`src/rtl/cu_pkg.sv`:
```
// Shared types and constants for the multi-cycle CPU control unit:
// opcodes, FSM states, function-unit selects and the datapath control word.
package cu_pkg;

  localparam int INSTR_W = 16;
  localparam int OPC_W   = 4;
  localparam int REG_W   = 4;
  localparam int IMM_W   = 16;

  localparam logic [OPC_W-1:0] OP_NOP  = 4'h0;
  localparam logic [OPC_W-1:0] OP_ADD  = 4'h1;
  localparam logic [OPC_W-1:0] OP_SUB  = 4'h2;
  localparam logic [OPC_W-1:0] OP_AND  = 4'h3;
  localparam logic [OPC_W-1:0] OP_OR   = 4'h4;
  localparam logic [OPC_W-1:0] OP_XOR  = 4'h5;
  localparam logic [OPC_W-1:0] OP_NOT  = 4'h6;
  localparam logic [OPC_W-1:0] OP_MOV  = 4'h7;
  localparam logic [OPC_W-1:0] OP_ADDI = 4'h8;
  localparam logic [OPC_W-1:0] OP_LD   = 4'h9;
  localparam logic [OPC_W-1:0] OP_ST   = 4'hA;
  localparam logic [OPC_W-1:0] OP_BRZ  = 4'hB;
  localparam logic [OPC_W-1:0] OP_BRN  = 4'hC;
  localparam logic [OPC_W-1:0] OP_JMP  = 4'hD;
  localparam logic [OPC_W-1:0] OP_SHR  = 4'hE;
  localparam logic [OPC_W-1:0] OP_HALT = 4'hF;

  localparam logic [3:0] FS_MOVA = 4'h0;
  localparam logic [3:0] FS_ADD  = 4'h2;
  localparam logic [3:0] FS_SUB  = 4'h5;
  localparam logic [3:0] FS_AND  = 4'h8;
  localparam logic [3:0] FS_OR   = 4'h9;
  localparam logic [3:0] FS_XOR  = 4'hA;
  localparam logic [3:0] FS_NOT  = 4'hB;
  localparam logic [3:0] FS_SHR  = 4'hD;

  typedef enum logic [2:0] {
    ST_BOOT,
    ST_FETCH,
    ST_EXEC,
    ST_MEM,
    ST_HALT
  } state_e;

  typedef struct packed {
    logic [REG_W-1:0] dest_sel;
    logic [REG_W-1:0] a_sel;
    logic [REG_W-1:0] b_sel;
    logic [3:0]       op_sel;
    logic             load_en;
    logic             data_sel;
    logic             const_sel;
    logic [IMM_W-1:0] const_in;
  } ctrl_t;

  // Function-unit select for every opcode that writes rd through the ALU.
  function automatic logic [3:0] alu_fs(input logic [OPC_W-1:0] opc);
    case (opc)
      OP_ADD, OP_ADDI: return FS_ADD;
      OP_SUB:          return FS_SUB;
      OP_AND:          return FS_AND;
      OP_OR:           return FS_OR;
      OP_XOR:          return FS_XOR;
      OP_NOT:          return FS_NOT;
      OP_SHR:          return FS_SHR;
      default:         return FS_MOVA;
    endcase
  endfunction

  function automatic logic is_arith(input logic [OPC_W-1:0] opc);
    return (opc == OP_ADD) || (opc == OP_SUB) || (opc == OP_ADDI);
  endfunction

endpackage

```
`src/rtl/cpu_control_unit_if.sv`:
```
// Instruction-fetch and data-memory handshake bundle between the control
// unit (master) and the memory side (slave).
interface cpu_control_unit_if #(
  parameter int ADDR_W = 8
);
  logic [15:0]       instr_data;
  logic              instr_valid;
  logic              instr_req;
  logic [ADDR_W-1:0] pc;
  logic              mem_req;
  logic              mem_we;
  logic              mem_ready;

  modport master (
    input  instr_data, instr_valid, mem_ready,
    output instr_req, pc, mem_req, mem_we
  );

  modport slave (
    output instr_data, instr_valid, mem_ready,
    input  instr_req, pc, mem_req, mem_we
  );
endinterface

```
`src/rtl/cu_decoder.sv`:
```
// Purely combinational decode of FSM state + instruction register into the
// datapath control word and the fetch/memory request strobes.
module cu_decoder
  import cu_pkg::*;
(
  input  state_e             state,
  input  logic [INSTR_W-1:0] ir,
  input  logic               mem_ready,
  input  logic               ovf,
  output ctrl_t              ctrl,
  output logic               instr_req,
  output logic               mem_req,
  output logic               mem_we,
  output logic               halted
);

  logic [OPC_W-1:0] opc;
  logic [REG_W-1:0] rd, ra, rb;

  assign opc = ir[15:12];
  assign rd  = ir[11:8];
  assign ra  = ir[7:4];
  assign rb  = ir[3:0];

  always_comb begin
    ctrl      = '0;
    instr_req = 1'b0;
    mem_req   = 1'b0;
    mem_we    = 1'b0;
    halted    = 1'b0;
    case (state)
      ST_FETCH: instr_req = 1'b1;
      ST_EXEC: begin
        case (opc)
          OP_ADD, OP_SUB, OP_AND, OP_OR, OP_XOR, OP_NOT, OP_MOV, OP_SHR,
          OP_ADDI: begin
            ctrl.dest_sel = rd;
            ctrl.a_sel    = ra;
            ctrl.b_sel    = rb;
            ctrl.op_sel   = alu_fs(opc);
            ctrl.load_en  = !ovf;
            if (opc == OP_ADDI) begin
              ctrl.const_sel = 1'b1;
              ctrl.const_in  = {{(IMM_W-REG_W){1'b0}}, rb};
            end
          end
          // Branches pass ra through the ALU so Z/N reflect its value.
          OP_BRZ, OP_BRN: begin
            ctrl.a_sel  = ra;
            ctrl.op_sel = FS_MOVA;
          end
          default: ;
        endcase
      end
      ST_MEM: begin
        mem_req    = 1'b1;
        mem_we     = (opc == OP_ST);
        ctrl.a_sel = ra;
        ctrl.b_sel = rb;
        if (opc == OP_LD) begin
          ctrl.dest_sel = rd;
          ctrl.data_sel = 1'b1;
          ctrl.load_en  = mem_ready;
        end
      end
      ST_HALT: halted = 1'b1;
      default: ;
    endcase
  end

endmodule

```
`src/rtl/cpu_control_unit.sv`:
```
// Multi-cycle control unit: FSM, PC and IR; decode lives in cu_decoder.
// Optional overflow trap on ADD/SUB/ADDI is enabled by defining CU_OVF_TRAP_EN.
module cpu_control_unit
  import cu_pkg::*;
#(
  parameter int          ADDR_W   = 8,
  parameter int unsigned RESET_PC = 0
) (
  input  logic                clk,
  input  logic                rst_n,
  cpu_control_unit_if.master  bus,
  input  logic                V,
  input  logic                C,
  input  logic                N,
  input  logic                Z,
  output logic [REG_W-1:0]    dest_sel,
  output logic [REG_W-1:0]    A_sel,
  output logic [REG_W-1:0]    B_sel,
  output logic [3:0]          op_sel,
  output logic                load_en,
  output logic                data_sel,
  output logic                const_sel,
  output logic [IMM_W-1:0]    const_in,
  output logic                halted,
  output logic                trap
);

  localparam logic [ADDR_W-1:0] RESET_PC_V = ADDR_W'(RESET_PC);

  state_e             state, state_nxt;
  logic [ADDR_W-1:0]  pc_q, pc_nxt, pc_inc, br_off, jmp_tgt;
  logic [INSTR_W-1:0] ir_q, ir_nxt;
  logic [OPC_W-1:0]   opc;
  logic               ovf_trap;
  logic               unused_flags;
  ctrl_t              ctrl;

  assign opc     = ir_q[15:12];
  assign pc_inc  = pc_q + ADDR_W'(1);
  // Branch offset {rd,rb} is a signed byte; jump target is that byte unsigned.
  assign br_off  = ADDR_W'({{ADDR_W{ir_q[11]}}, ir_q[11:8], ir_q[3:0]});
  assign jmp_tgt = ADDR_W'({{ADDR_W{1'b0}}, ir_q[11:8], ir_q[3:0]});

`ifdef CU_OVF_TRAP_EN
  logic trap_q;

  assign ovf_trap     = (state == ST_EXEC) && is_arith(opc) && V;
  assign trap         = trap_q;
  assign unused_flags = C;

  always_ff @(posedge clk or negedge rst_n) begin
    if (!rst_n)        trap_q <= 1'b0;
    else if (ovf_trap) trap_q <= 1'b1;
  end
`else
  assign ovf_trap     = 1'b0;
  assign trap         = 1'b0;
  assign unused_flags = ^{V, C};
`endif

  always_ff @(posedge clk or negedge rst_n) begin
    if (!rst_n) begin
      state <= ST_BOOT;
      pc_q  <= RESET_PC_V;
      ir_q  <= '0;
    end else begin
      state <= state_nxt;
      pc_q  <= pc_nxt;
      ir_q  <= ir_nxt;
    end
  end

  always_comb begin
    state_nxt = state;
    pc_nxt    = pc_q;
    ir_nxt    = ir_q;
    case (state)
      ST_BOOT: state_nxt = ST_FETCH;
      ST_FETCH: begin
        if (bus.instr_valid) begin
          ir_nxt    = bus.instr_data;
          state_nxt = ST_EXEC;
        end
      end
      ST_EXEC: begin
        state_nxt = ST_FETCH;
        pc_nxt    = pc_inc;
        if (ovf_trap) begin
          state_nxt = ST_HALT;
          pc_nxt    = pc_q;
        end else begin
          case (opc)
            OP_LD, OP_ST: state_nxt = ST_MEM;
            OP_BRZ:       if (Z) pc_nxt = pc_inc + br_off;
            OP_BRN:       if (N) pc_nxt = pc_inc + br_off;
            OP_JMP:       pc_nxt = jmp_tgt;
            OP_HALT: begin
              state_nxt = ST_HALT;
              pc_nxt    = pc_q;
            end
            default: ;
          endcase
        end
      end
      ST_MEM:  if (bus.mem_ready) state_nxt = ST_FETCH;
      ST_HALT: state_nxt = ST_HALT;
      default: state_nxt = ST_BOOT;
    endcase
  end

  cu_decoder u_decoder (
    .state     (state),
    .ir        (ir_q),
    .mem_ready (bus.mem_ready),
    .ovf       (ovf_trap),
    .ctrl      (ctrl),
    .instr_req (bus.instr_req),
    .mem_req   (bus.mem_req),
    .mem_we    (bus.mem_we),
    .halted    (halted)
  );

  assign bus.pc    = pc_q;
  assign dest_sel  = ctrl.dest_sel;
  assign A_sel     = ctrl.a_sel;
  assign B_sel     = ctrl.b_sel;
  assign op_sel    = ctrl.op_sel;
  assign load_en   = ctrl.load_en;
  assign data_sel  = ctrl.data_sel;
  assign const_sel = ctrl.const_sel;
  assign const_in  = ctrl.const_in;

endmodule

```
`src/flat_wrapper.sv`:
```
// flat-port wrapper written by rule: the top's interface ports become plain ports
module cpu_control_unit_flat import cu_pkg::*;
#(
  parameter int          ADDR_W   = 8,
  parameter int unsigned RESET_PC = 0
)
  (clk, rst_n, V, C, N, Z, dest_sel, A_sel, B_sel, op_sel, load_en, data_sel, const_sel, const_in, halted, trap, bus_instr_data, bus_instr_valid, bus_mem_ready, bus_instr_req, bus_pc, bus_mem_req, bus_mem_we);
  cpu_control_unit_if #(.ADDR_W(ADDR_W)) bus_i ();
  input  logic clk;
  input  logic rst_n;
  input  logic V;
  input  logic C;
  input  logic N;
  input  logic Z;
  output logic [REG_W-1:0] dest_sel;
  output logic [REG_W-1:0] A_sel;
  output logic [REG_W-1:0] B_sel;
  output logic [3:0] op_sel;
  output logic load_en;
  output logic data_sel;
  output logic const_sel;
  output logic [IMM_W-1:0] const_in;
  output logic halted;
  output logic trap;
  input wire logic [$bits(bus_i.instr_data)-1:0] bus_instr_data;
  input wire logic [$bits(bus_i.instr_valid)-1:0] bus_instr_valid;
  input wire logic [$bits(bus_i.mem_ready)-1:0] bus_mem_ready;
  output wire logic [$bits(bus_i.instr_req)-1:0] bus_instr_req;
  output wire logic [$bits(bus_i.pc)-1:0] bus_pc;
  output wire logic [$bits(bus_i.mem_req)-1:0] bus_mem_req;
  output wire logic [$bits(bus_i.mem_we)-1:0] bus_mem_we;
  assign bus_i.instr_data = bus_instr_data;
  assign bus_i.instr_valid = bus_instr_valid;
  assign bus_i.mem_ready = bus_mem_ready;
  assign bus_instr_req = bus_i.instr_req;
  assign bus_pc = bus_i.pc;
  assign bus_mem_req = bus_i.mem_req;
  assign bus_mem_we = bus_i.mem_we;
  cpu_control_unit #(.ADDR_W(ADDR_W), .RESET_PC(RESET_PC)) u_core (.clk(clk), .rst_n(rst_n), .bus(bus_i), .V(V), .C(C), .N(N), .Z(Z), .dest_sel(dest_sel), .A_sel(A_sel), .B_sel(B_sel), .op_sel(op_sel), .load_en(load_en), .data_sel(data_sel), .const_sel(const_sel), .const_in(const_in), .halted(halted), .trap(trap));
endmodule
```
`config.mk`:
```
export PLATFORM = asap7
export DESIGN_NAME = cpu_control_unit_flat
export DESIGN_NICKNAME = d
export VERILOG_FILES = /design/src/rtl/cu_pkg.sv /design/src/rtl/cpu_control_unit_if.sv /design/src/rtl/cu_decoder.sv /design/src/rtl/cpu_control_unit.sv /design/src/flat_wrapper.sv
export SDC_FILE = /design/constraint.sdc
export NUM_CORES = 1
export LEC_CHECK = 0
export ABC_AREA = 1
export BUFFER_PORTS_ARGS = -buffer_cell BUFx2_ASAP7_75t_R
export CAP_MARGIN = 15
export CORE_UTILIZATION = 30
export CORNER = TC
export CTS_BUF_LIST = BUFx2_ASAP7_75t_R
export DETAILED_ROUTE_END_ITERATION = 7
export GPL_ROUTABILITY_DRIVEN = 0
export PLACE_DENSITY = 0.64
export SLEW_MARGIN = 20
export SYNTH_ARGS = -nofsm -noshare
export SYNTH_HDL_FRONTEND = slang
export SYNTH_HIERARCHICAL = 1
export SYNTH_MINIMUM_KEEP_SIZE = 0
export SYNTH_SLANG_ARGS = --single-unit
```
`constraint.sdc`:
```
# times in ps, capacitances in fF
create_clock -name clk -period 305 [get_ports clk]
set_input_delay 45.75 -clock clk [delete_from_list [all_inputs] [get_ports clk]]
set_output_delay 45.75 -clock clk [all_outputs]
set_load 5 [all_outputs]
```
`asap7_excerpts/config.mk`:
```
# Excerpt of asap7/config.mk
# A value set with ?= is a default, which the design's own settings replace.
export DONT_USE_CELLS          = *x1p*_ASAP7* *xp*_ASAP7*
export DONT_USE_CELLS          += SDF* ICG*
export IO_PLACER_H             ?= M4
export IO_PLACER_V             ?= M5
export PLACE_DENSITY ?= 0.60
export MIN_ROUTING_LAYER       ?= M2
export MIN_CLK_ROUTING_LAYER   ?= M4
export MAX_ROUTING_LAYER       ?= M7
```
`asap7_excerpts/tech.lef`:
```
# Excerpt of asap7/lef/asap7_tech_1x_201209.lef
LAYER M1
  TYPE ROUTING ;
  DIRECTION VERTICAL ;
  PITCH 0.036 ;
  WIDTH 0.018 ;
END M1
LAYER M2
  TYPE ROUTING ;
  DIRECTION HORIZONTAL ;
  WIDTH 0.018 ;
  PITCH 0.045 0.036 ;
END M2
LAYER M3
  TYPE ROUTING ;
  DIRECTION VERTICAL ;
  PITCH 0.036 ;
  WIDTH 0.018 ;
END M3
LAYER M4
  TYPE ROUTING ;
  DIRECTION HORIZONTAL ;
  PITCH 0.048 ;
  WIDTH 0.024 ;
END M4
LAYER M5
  TYPE ROUTING ;
  DIRECTION VERTICAL ;
  PITCH 0.048 ;
  WIDTH 0.024 ;
END M5
LAYER M6
  TYPE ROUTING ;
  DIRECTION HORIZONTAL ;
  PITCH 0.064 ;
  WIDTH 0.032 ;
END M6
LAYER M7
  TYPE ROUTING ;
  DIRECTION VERTICAL ;
  PITCH 0.064 ;
  WIDTH 0.032 ;
  TYPE ROUTING ;
  DIRECTION VERTICAL ;
END M7
# Excerpt of asap7/lef/asap7sc7p5t_28_R_1x_220121a.lef
SITE asap7sc7p5t
  CLASS CORE ;
  SIZE 0.054 BY 0.270 ;
END asap7sc7p5t
```
`asap7_excerpts/setRC.tcl`:
```
# Excerpt of asap7/setRC.tcl
# kohm/um and fF/um, for estimates until the routed wires are extracted.
set_layer_rc -layer M2 -resistance 4.62311E-02 -capacitance 1.84542E-01
set_layer_rc -layer M3 -resistance 3.63251E-02 -capacitance 1.53955E-01
set_layer_rc -layer M4 -resistance 2.03083E-02 -capacitance 1.89434E-01
set_layer_rc -layer M5 -resistance 1.93005E-02 -capacitance 1.71593E-01
set_layer_rc -layer M6 -resistance 1.18619E-02 -capacitance 1.76146E-01
set_layer_rc -layer M7 -resistance 1.25311E-02 -capacitance 1.47030E-01
set_wire_rc -signal -resistance 3.23151E-02 -capacitance 1.73323E-01
set_wire_rc -clock -resistance 5.13971E-02 -capacitance 1.44549E-01
```
`asap7_excerpts/cells.lib`:
```
/* An excerpt, not the whole library; the values are those that the flow read. It holds, for a
   selection of cell families, the type with the most total area after synthesis. It also covers
   part of the worst setup path after layout. Delay tables are given for some arcs of that path. All
   files have the units and conditions of the first. Other cells, attributes and tables are omitted.
   */
/* asap7/lib/NLDM/asap7sc7p5t_AO_RVT_TT_nldm_211120.lib.gz */
library (asap7sc7p5t_AO_RVT_TT_nldm_211120) {
  delay_model : table_lookup;
  capacitive_load_unit (1,ff);
  leakage_power_unit : "1pW";
  time_unit : "1ps";
  voltage_unit : "1V";
  input_threshold_pct_fall : 50;
  input_threshold_pct_rise : 50;
  nom_temperature : 25;
  nom_voltage : 0.7;
  output_threshold_pct_fall : 50;
  output_threshold_pct_rise : 50;
  slew_lower_threshold_pct_fall : 10;
  slew_lower_threshold_pct_rise : 10;
  slew_upper_threshold_pct_fall : 90;
  slew_upper_threshold_pct_rise : 90;
  operating_conditions (PVT_0P7V_25C) {
    process : 1;
    temperature : 25;
    voltage : 0.7;
  }
  lu_table_template (delay_template_7x7_x1) {
    variable_1 : input_net_transition;
    variable_2 : total_output_net_capacitance;
  }
  cell (AOI21x1_ASAP7_75t_R) {
    area : 0.11664;
    leakage_power () {
      value : 126.959;
    }
    pin (Y) {
      direction : output;
      function : "(!A1 * !B) + (!A2 * !B)";
      timing () {
        related_pin : "A2";
        timing_sense : negative_unate;
        timing_type : combinational;
        cell_fall (delay_template_7x7_x1) {
          index_1 ("5, 10, 20, 40, 80, 160, 320");
          index_2 ("0.36, 0.72, 1.44, 2.88, 5.76, 11.52, 23.04");
          values ( \
            "6.73673, 7.811, 9.91174, 14.0489, 22.2616, 38.611, 71.2848", \
            "7.90629, 9.02455, 11.1392, 15.2868, 23.5011, 39.8788, 72.515", \
            "9.68339, 10.9649, 13.3614, 17.7008, 25.9404, 42.3269, 74.9015", \
            "12.2613, 13.8808, 16.7794, 21.8327, 30.7354, 47.1422, 79.8268", \
            "15.6422, 17.7701, 21.5903, 27.9274, 38.5339, 56.5924, 89.5696", \
            "19.6547, 22.5813, 27.8031, 36.315, 50.07, 71.9554, 108.557", \
            "24.397, 28.3656, 35.4219, 46.8271, 65.4933, 93.9671, 138.275" \
          );
        }
      }
    }
    pin (A1) {
      direction : input;
      capacitance : 1.11252;
      rise_capacitance : 1.09883;
      fall_capacitance : 1.11252;
    }
    pin (A2) {
      direction : input;
      capacitance : 0.963289;
      rise_capacitance : 0.963289;
      fall_capacitance : 0.962465;
    }
    pin (B) {
      direction : input;
      capacitance : 1.13437;
      rise_capacitance : 1.13437;
      fall_capacitance : 1.1324;
    }
  }
}
/* asap7/lib/NLDM/asap7sc7p5t_INVBUF_RVT_TT_nldm_220122.lib.gz */
library (asap7sc7p5t_INVBUF_RVT_TT_nldm_211120) {
  lu_table_template (delay_template_7x7_x1) {
    variable_1 : input_net_transition;
    variable_2 : total_output_net_capacitance;
  }
  cell (BUFx6f_ASAP7_75t_R) {
    area : 0.1458;
    pin (Y) {
      direction : output;
      function : "A";
      timing () {
        related_pin : "A";
        timing_sense : positive_unate;
        timing_type : combinational;
        cell_rise (delay_template_7x7_x1) {
          index_1 ("5, 10, 20, 40, 80, 160, 320");
          index_2 ("2.88, 5.76, 11.52, 23.04, 46.08, 92.16, 184.32");
          values ( \
            "14.6889, 17.1104, 21.3629, 29.3102, 44.8283, 75.684, 137.297", \
            "16.4199, 18.8364, 23.095, 31.0416, 46.5694, 77.4367, 139.047", \
            "19.7255, 22.1322, 26.3731, 34.3126, 49.7557, 80.5637, 142.182", \
            "24.7103, 27.1907, 31.4782, 39.4574, 54.9336, 85.8037, 147.427", \
            "31.5073, 34.1041, 38.4662, 46.4557, 61.9693, 92.7839, 154.335", \
            "40.4254, 43.3018, 47.886, 55.9021, 71.342, 102.21, 164.215", \
            "51.7087, 55.0676, 60.1395, 68.4044, 83.7605, 114.497, 176.085" \
          );
        }
      }
    }
    pin (A) {
      direction : input;
      capacitance : 1.20287;
      rise_capacitance : 1.20169;
      fall_capacitance : 1.20287;
    }
  }
}
/* asap7/lib/NLDM/asap7sc7p5t_SEQ_RVT_TT_nldm_220123.lib */
library (asap7sc7p5t_SEQ_RVT_TT_nldm_220123) {
  cell (DFFASRHQNx1_ASAP7_75t_R) {
    area : 0.37908;
    leakage_power () {
      value : 288.555;
    }
    pin (QN) {
      direction : output;
      function : "IQN";
    }
    pin (CLK) {
      direction : input;
      capacitance : 0.462899;
      rise_capacitance : 0.462899;
      fall_capacitance : 0.461096;
    }
    pin (D) {
      direction : input;
      capacitance : 0.561679;
      rise_capacitance : 0.561679;
      fall_capacitance : 0.558755;
    }
    pin (RESETN) {
      direction : input;
      capacitance : 0.73979;
      rise_capacitance : 0.73979;
      fall_capacitance : 0.737324;
    }
    pin (SETN) {
      direction : input;
      capacitance : 1.07945;
      rise_capacitance : 1.07724;
      fall_capacitance : 1.07945;
    }
    ff (IQN,IQNN) {
      clear : "!SETN";
      clocked_on : "CLK";
      next_state : "!D";
      preset : "!RESETN";
    }
  }
}
/* asap7/lib/NLDM/asap7sc7p5t_SIMPLE_RVT_TT_nldm_211120.lib.gz */
library (asap7sc7p5t_SIMPLE_RVT_TT_nldm_211120) {
  cell (NOR2x1_ASAP7_75t_R) {
    area : 0.08748;
    leakage_power () {
      value : 82.0628;
    }
    pin (Y) {
      direction : output;
      function : "(!A * !B)";
    }
    pin (A) {
      direction : input;
      capacitance : 1.00136;
      rise_capacitance : 0.963743;
      fall_capacitance : 1.00136;
    }
    pin (B) {
      direction : input;
      capacitance : 1.01718;
      rise_capacitance : 1.01718;
      fall_capacitance : 1.01471;
    }
  }
}
```
# Word-level counts from Yosys, hierarchy flattened

Memory sizes are Yosys's and may differ from the RTL's.
Index checks and enable logic that the tools add are counted.

Output and inout bits: 48
Bits in read-only memories: 64
Register bits after elaboration: 27
Memories kept: 1
Logic and storage cells: 60
Input bits: 24

Memories:

| memory           | depth | width | rd ports | clocked after memory_dff | wr ports | line         | source |
|---|---|---|---|---|---|---|---|
| (name not given) | 16    | 4     | 1        | 0                        | 0        | cu_pkg.sv:57 | `case (opc)` |

Reduce and logical (&&, ||, !) cells: 7
$add $sub $neg: 2
Muxes and demuxes: 25
Bitwise operators: 1
Equality and inequality tests: 21

Operators with widths:

| kind                                                             | count |
|---|---|
| 17-bit two-way mux                                               | 3 |
| 4-bit == test (second input constant)                            | 8 |
| 8-bit case mux with 4 select lines                               | 1 |
| 4-bit two-way mux                                                | 6 |
| 12-bit case mux with 2 select lines                              | 1 |
| 4-bit by 3-bit == test with 1-bit output (second input constant) | 4 |
| 8-bit two-way mux                                                | 2 |
| 3-bit case mux with 5 select lines                               | 1 |
| 11-bit OR reduction                                              | 1 |
| 9-bit OR reduction                                               | 1 |
| 8-bit by 1-bit adder with 8-bit output (second input constant)   | 1 |
| 8-bit adder                                                      | 1 |
| 4-bit by 2-bit == test with 1-bit output (second input constant) | 2 |
| 3-bit by 2-bit == test with 1-bit output (second input constant) | 2 |
| 1-bit two-way mux                                                | 6 |
| 3-bit two-way mux                                                | 2 |
| 3-bit case mux with 2 select lines                               | 1 |
| 2-bit AND reduction                                              | 3 |
| 4-bit by 1-bit == test with 1-bit output (second input constant) | 1 |
| 2-bit inequality test (second input constant)                    | 2 |
| 3-bit by 1-bit == test with 1-bit output (second input constant) | 1 |
| 3-bit == test (second input constant)                            | 1 |
| 3-bit zero test                                                  | 1 |
| 2-bit two-way mux                                                | 1 |
| other kinds (3)                                                  | 3 |

# Longest topological paths before layout

Depth after elaboration: 4
Gate-level depth with buffers: 12
Depth with buffers taken out: 12

# Cells and area by module

Netlist, hierarchy kept.

Modules (own cells, without submodules):

| module           | times used | sequential area each (µm²) | cells each | area an instance (µm²) |
|---|---|---|---|---|
| cpu_control_unit | 1          | 10.235                     | 241        | 29.860 |
| cu_decoder       | 1          | 0.000                      | 94         | 8.354 |

# Worst setup path after synthesis

OpenSTA, ideal clock, no wires.

Path kind: register to register
From: register u_core.pc_q[0], in the netlist u_core/bus.pc[0]
To: register u_core.pc_q[7], in the netlist u_core/bus.pc[7]
Buffers on the path: 0
Stages on the path, launching flop included: 12
Setup slack: -22.7 ps
Library setup time: 25.2 ps
Data required time: 279.8 ps
Clock period less this slack: 327.7 ps
Arrival: 302.5 ps
Cells stage by stage: DFFASRHQNx1 > NOR2x2 > NAND2x1 > NOR2x1 > AOI21x1 > OAI21x1 > NAND2x2 > NOR2x1 > AND2x2 > OAI21x1 > NAND2x1 > AOI21x1

Cells in the longest elaborated chain, start to end: 4
Elaborated cells between the ends (all ways): 5
Those cells by class: add/sub (2); mux (3)

RTL lines:

| what                                        | line                                           | source |
|---|---|---|
| from (decl)                                 | cpu_control_unit.sv:31                         | `logic [ADDR_W-1:0] pc_q, pc_nxt, pc_inc, br_off, jmp_tgt;` |
| from (signal assigned)                      | cpu_control_unit.sv:68                         | `pc_q <= pc_nxt;` |
| 8-bit by 1-bit adder with 8-bit output *    | cpu_control_unit.sv:39                         | `assign pc_inc = pc_q + ADDR_W'(1);` |
| 8-bit adder                                 | cpu_control_unit.sv:94, cpu_control_unit.sv:95 |  |
| 8-bit two-way mux, on equally long branches | cpu_control_unit.sv:95, cpu_control_unit.sv:94 |  |
| 8-bit case mux with 4 select lines *        | cpu_control_unit.sv:92                         | `case (opc)` |

Every way passes the cells marked *; elsewhere a longest branch is shown, timed or not.
A chain may end at the register's enable or synchronous reset.

# Final worst setup path

From: register u_core.ir_q[14]
To: output port B_sel[0]

Cells in the longest elaborated chain, start to end: 4
Elaborated cells between the ends (all ways): 12
Those cells by class: eq/ne (9); mux (2); reduce/logical (1)

RTL lines:

| what                                  | line                   | source |
|---|---|---|
| from (decl)                           | cpu_control_unit.sv:32 | `logic [INSTR_W-1:0] ir_q, ir_nxt;` |
| from (signal assigned)                | cpu_control_unit.sv:69 | `ir_q <= ir_nxt;` |
| 4-bit == test (tied with other cells) | cu_decoder.sv:34       | `case (opc)` |
| 9-bit OR reduction *                  | cu_decoder.sv:34       |  |
| 4-bit two-way mux *                   | cu_decoder.sv:34       |  |
| 12-bit case mux with 2 select lines * | cu_decoder.sv:31       | `case (state)` |
| to (decl)                             | flat_wrapper.sv:17     | `output logic [REG_W-1:0] B_sel;` |

Marked as above.

# Cells and area after synthesis, for the excerpt's cell types

Cells by type:

| cell             | count | total area (µm²) |
|---|---|---|
| DFFASRHQNx1      | 27    | 10.235 |
| AOI21x1          | 34    | 3.966 |
| NOR2x1           | 39    | 3.412 |
| BUFx6f           | 1     | 0.146 |
| other types (31) | 234   | 20.456 |
| all cells        | 335   | 38.214 |

# Worst setup path after layout, arc by arc

Extracted parasitics: loads include the wires, and delays are computed at the effective capacitance, not at the whole load.

Path kind: register to output
Launch clock arrival: 51.8 ps

Arc by arc:

| cell        | pins    | edge in and out | input wire delay (ps) | input transition (ps) | fanout | output load (fF) | arc delay (ps) |
|---|---|---|---|---|---|---|---|
| DFFASRHQNx1 | CLK->QN | rise->fall      | 0.0                   | 46.3                  | 2      | 2.35             | 75.8 |
| INVx2       | A->Y    | fall->rise      | 0.4                   | 35.1                  | 5      | 6.66             | 27.6 |
| NOR2x2      | A->Y    | rise->fall      | 0.6                   | 36.6                  | 2      | 2.87             | 20.9 |
| NAND2x2     | B->Y    | fall->rise      | 0.3                   | 21.1                  | 3      | 3.54             | 18.5 |
| NAND2x2     | B->Y    | rise->fall      | 0.2                   | 24.1                  | 2      | 1.79             | 11.6 |
| OAI21x1     | A2->Y   | fall->rise      | 0.2                   | 13.1                  | 2      | 2.19             | 18.2 |
| BUFx6f      | A->Y    | rise->rise      | 0.3                   | 27.6                  | 5      | 6.78             | 23.9 |
| AOI21x1     | A2->Y   | rise->fall      | 2.5                   | 17.4                  | 1      | 0.86             | 10.9 |
| BUFx3       | A->Y    | fall->fall      | 0.1                   | 17.0                  | 1      | 5.21             | 25.8 |

Arrival: 290.2 ps
Data required time: 259.2 ps
Setup slack: -31.0 ps

==> out/qor.txt <==
outcome - complete, but fails checks
failing checks - negative setup slack
clk buf depth - 2
area of the die - 176.5 um2
design area - 53.23 um2
commonest non-fill, non-tap cell in the layout - BUFx3
max-slew violations - 0
Synth Warn # - 34
Die X - 13.29 um
Area contributors post-synth - DFFASRHQNx1 27%, AOI21x1 10%, NOR2x1 8.9%, INVx1 7.3%, AO21x1 6.9%
Filler cells - 629
max incr delay on CP - 76 ps
logic gate share of total power - 80.5%
kind of critical path - register to output pin
# diodes - 0
initial drt markers - 54
DR vias - 3181
Peak supply drop - 0.007308 V
Startpoint Class - register
CP delay by family, top - buffers and inverters
Critical Path RT - 259 ps
unrepaired setup endpoints after global routing - yes
Worst-Margin Slew - 132.9 ps
final setup margin - -31.00 ps
pre-CTS setup slack - -1.737 ps
Hold Path Class - primary input to register
CP Cell Sequence - INVx2 > NOR2x2 > NAND2x2 > NAND2x2 > OAI21x1 > BUFx6f > AOI21x1 > BUFx3
post-synth top area cell - DFFASRHQNx1
Yosys top cell area share - 26.78%
CP max FO - 5
Layout area overhead - 39.30%
synthesized instance count - 335
Final Hold Fails - 0
Pwr Density - 25850 mW/mm2
Flop pwr share - 16.3%
WP buf/inv - 3
switching pwr - 710.9 uW
Crit path top cell by count - NAND2x2
XOR/XNOR share of the synthesized area - 2.976%
I/O pin total - 72
adder-cell share of the synthesized area - 0.6868%
Simple-Gate Fraction of Synth Area - 27.58%
FF-to-FF Start - u_core/bus.pc[0]$_DFFE_PN0P_
Clk network pwr share - 3.2%
final net count - 503
share of flip-flops with an asynchronous set or reset - 100.0%
register area share after synthesis - 26.78%
Synth Register Bits - 27
first-pass GRT wire length - 1.407 mm
Via density - 5.680
DR WL/cell - 1.538 um
register area - 10.24 um2
Slew headroom - 58.48%
Row Count - 41
most frequent cells in the layout - 70 x BUFx3, 53 x INVx1, 35 x BUFx2, 35 x NOR2x1, 34 x AOI21x1
CTS tree - built
Detailed Place HPWL - 693 um
CTS buffer count - 3
period utilisation layout - 110.2%
CP max stage cell - DFFASRHQNx1
Max Freq - 2.976 GHz
largest net degree at the start of global routing - 33
DRC viols - 0
effective utilization at floorplan - 30.73%
gr ovfl total - 0
TritonCTS Sinks - 27
gr usage total - 5.961%
final setup violation count - 26
Most used DFF post-synth - DFFASRHQNx1
DRT Pass-1 Iters - 3
Hold Startpoint - bus_instr_data[6]
Pleak - 44.39 nW
internal power - 664.9 uW
Tmin final - 336.0 ps
Mapped Avg Cell Area - 0.1141 um2
multi-input logic area - 23.58 um2
share of layout cells above drive strength 1 - 41.00%
Final Core Density - 42.81%
Total Power - 1.376 mW
post-synthesis cell area - 38.21 um2
Final Skew - 5.773 ps
Arr. time, crit path - 290 ps
CORE AREA - 124.3 um2
Worst Setup SP - u_core/ir_q[14]$_DFFE_PN0P_
Worst-Skew Late Latency - 53 ps
MaxCap Viol Count - 0
Final ANT Viol Nets - 0
CTS root buf - BUFx2
H-tree Lvls - 1
routed wire length - 861 um
vias in the first global route - 3048
number of distinct library cells after synthesis - 35
Compound-Gate Fraction of Synth Area - 27.74%
number of I/O port buffers - 56
Setup crit end kind - output pin
die height - 13.29 um
Sw Share - 51.67%
Area after DPL - 47.87 um2
clk slew on worst S/H paths - 49 ps
setup TNS - -554.9 ps
largest family of logic cells by synthesized area - compound AO/OA/AOI/OAI gates
sequential cells by signal, summed over array words and instances (netlist names):
signal	flops
u_core/ir_q	16
u_core/state	3
u_core/bus.pc	8
Yosys cell counts (4+ instances only):
cell,n
NOR2x2,4
AOI21x1,34
NOR2x1,39
OA21x2,7
DFFASRHQNx1,27
INVx1,64
XOR2x2,6
NAND2x1,24
AO21x1,30
AND2x2,9
AND3x1,10
INVx2,7
NAND2x2,7
OAI21x1,16
BUFx2,18
per-layer routing:
metal	track usage, %	up-vias	wire length, um
M1	-	1283	-
M2	13.21	1707	325
M3	12.77	150	440
M4	1.701	41	66
M5	1.252	0	30
M6	0	0	0
M7	0	-	0
timing repair:
item,in CTS,in global routing
gates cloned,0,1
setup endpoints to repair,26,29
setup buffers,22,8
pin swaps,23,13
hold buffers,0,0
gates resized for setup,46,22
worst paths after layout:
path | endpoint | slack, ps | cells past startpoint
max | B_sel[0] | -31 | 8
min | u_core/ir_q[6]$_DFFE_PN0P_ | 3 | 2
max reg2reg | u_core/bus.pc[7]$_DFFE_PN0P_ | -7 | 12
min reg2reg | u_core/bus.pc[7]$_DFFE_PN0P_ | 73 | 3
max in group asynchronous | u_core/ir_q[12]$_DFFE_PN0P_ | 266 | 1
min in group asynchronous | u_core/bus.pc[1]$_DFFE_PN0P_ | 4 | 1
worst register-to-register path, stage delays in order (launching register included):
cell and delay, ps:
DFFASRHQNx1 80, BUFx3 31, INVx3 12, NAND2x1 11
OAI21x1 18, NAND2x2 12, XOR2x2 30, NAND2x1 15
OAI21x1 19, AND2x2 29, OAI21x1 13, NAND2x1 12
AOI21x1 12
logic make-up after synthesis:
kind of cell | Yosys count
XOR/XNOR | 7
buffers and inverters | 95
adder cells (fa/ha/maj) | 2
AND/OR/NAND/NOR | 105
AO/OA/AOI/OAI | 96
flip-flops | 27
other | 3
metrics by stage:
stage | hold WS (ps) | std cells
floorplan | 24.59 | 373
global placement | 70.46 | 525
detailed placement | 70.75 | 525
CTS | 2.784 | 551
global route | 1.166 | 560
finish | 3.342 | 560
power by group through the flow:
| stage | combinational, mW | clock, mW | sequential [mW] |
|---|---|---|---|
| after floorplan | 0.742 | 0 | 0.237 |
| after global placement | 0.939 | 0 | 0.229 |
| after detailed placement | 0.948 | 0 | 0.230 |
| after CTS | 1.07 | 0.0447 | 0.225 |
| after global routing | 1.16 | 0.0471 | 0.228 |
| final | 1.11 | 0.0440 | 0.225 |
layout make-up:
type	instances	share of cell area, %
Clock buffer	3	0.4108
Timing Repair Buffer	122	21.14
Inverter	74	6.957
Tap cell	82	4.492
Sequential cell	27	19.23
Multi-Input combinational cell	210	44.29
Tie cell	41	3.369
Clock inverter	1	0.1096
No activity file was read; power rests on OpenSTA's default activity.
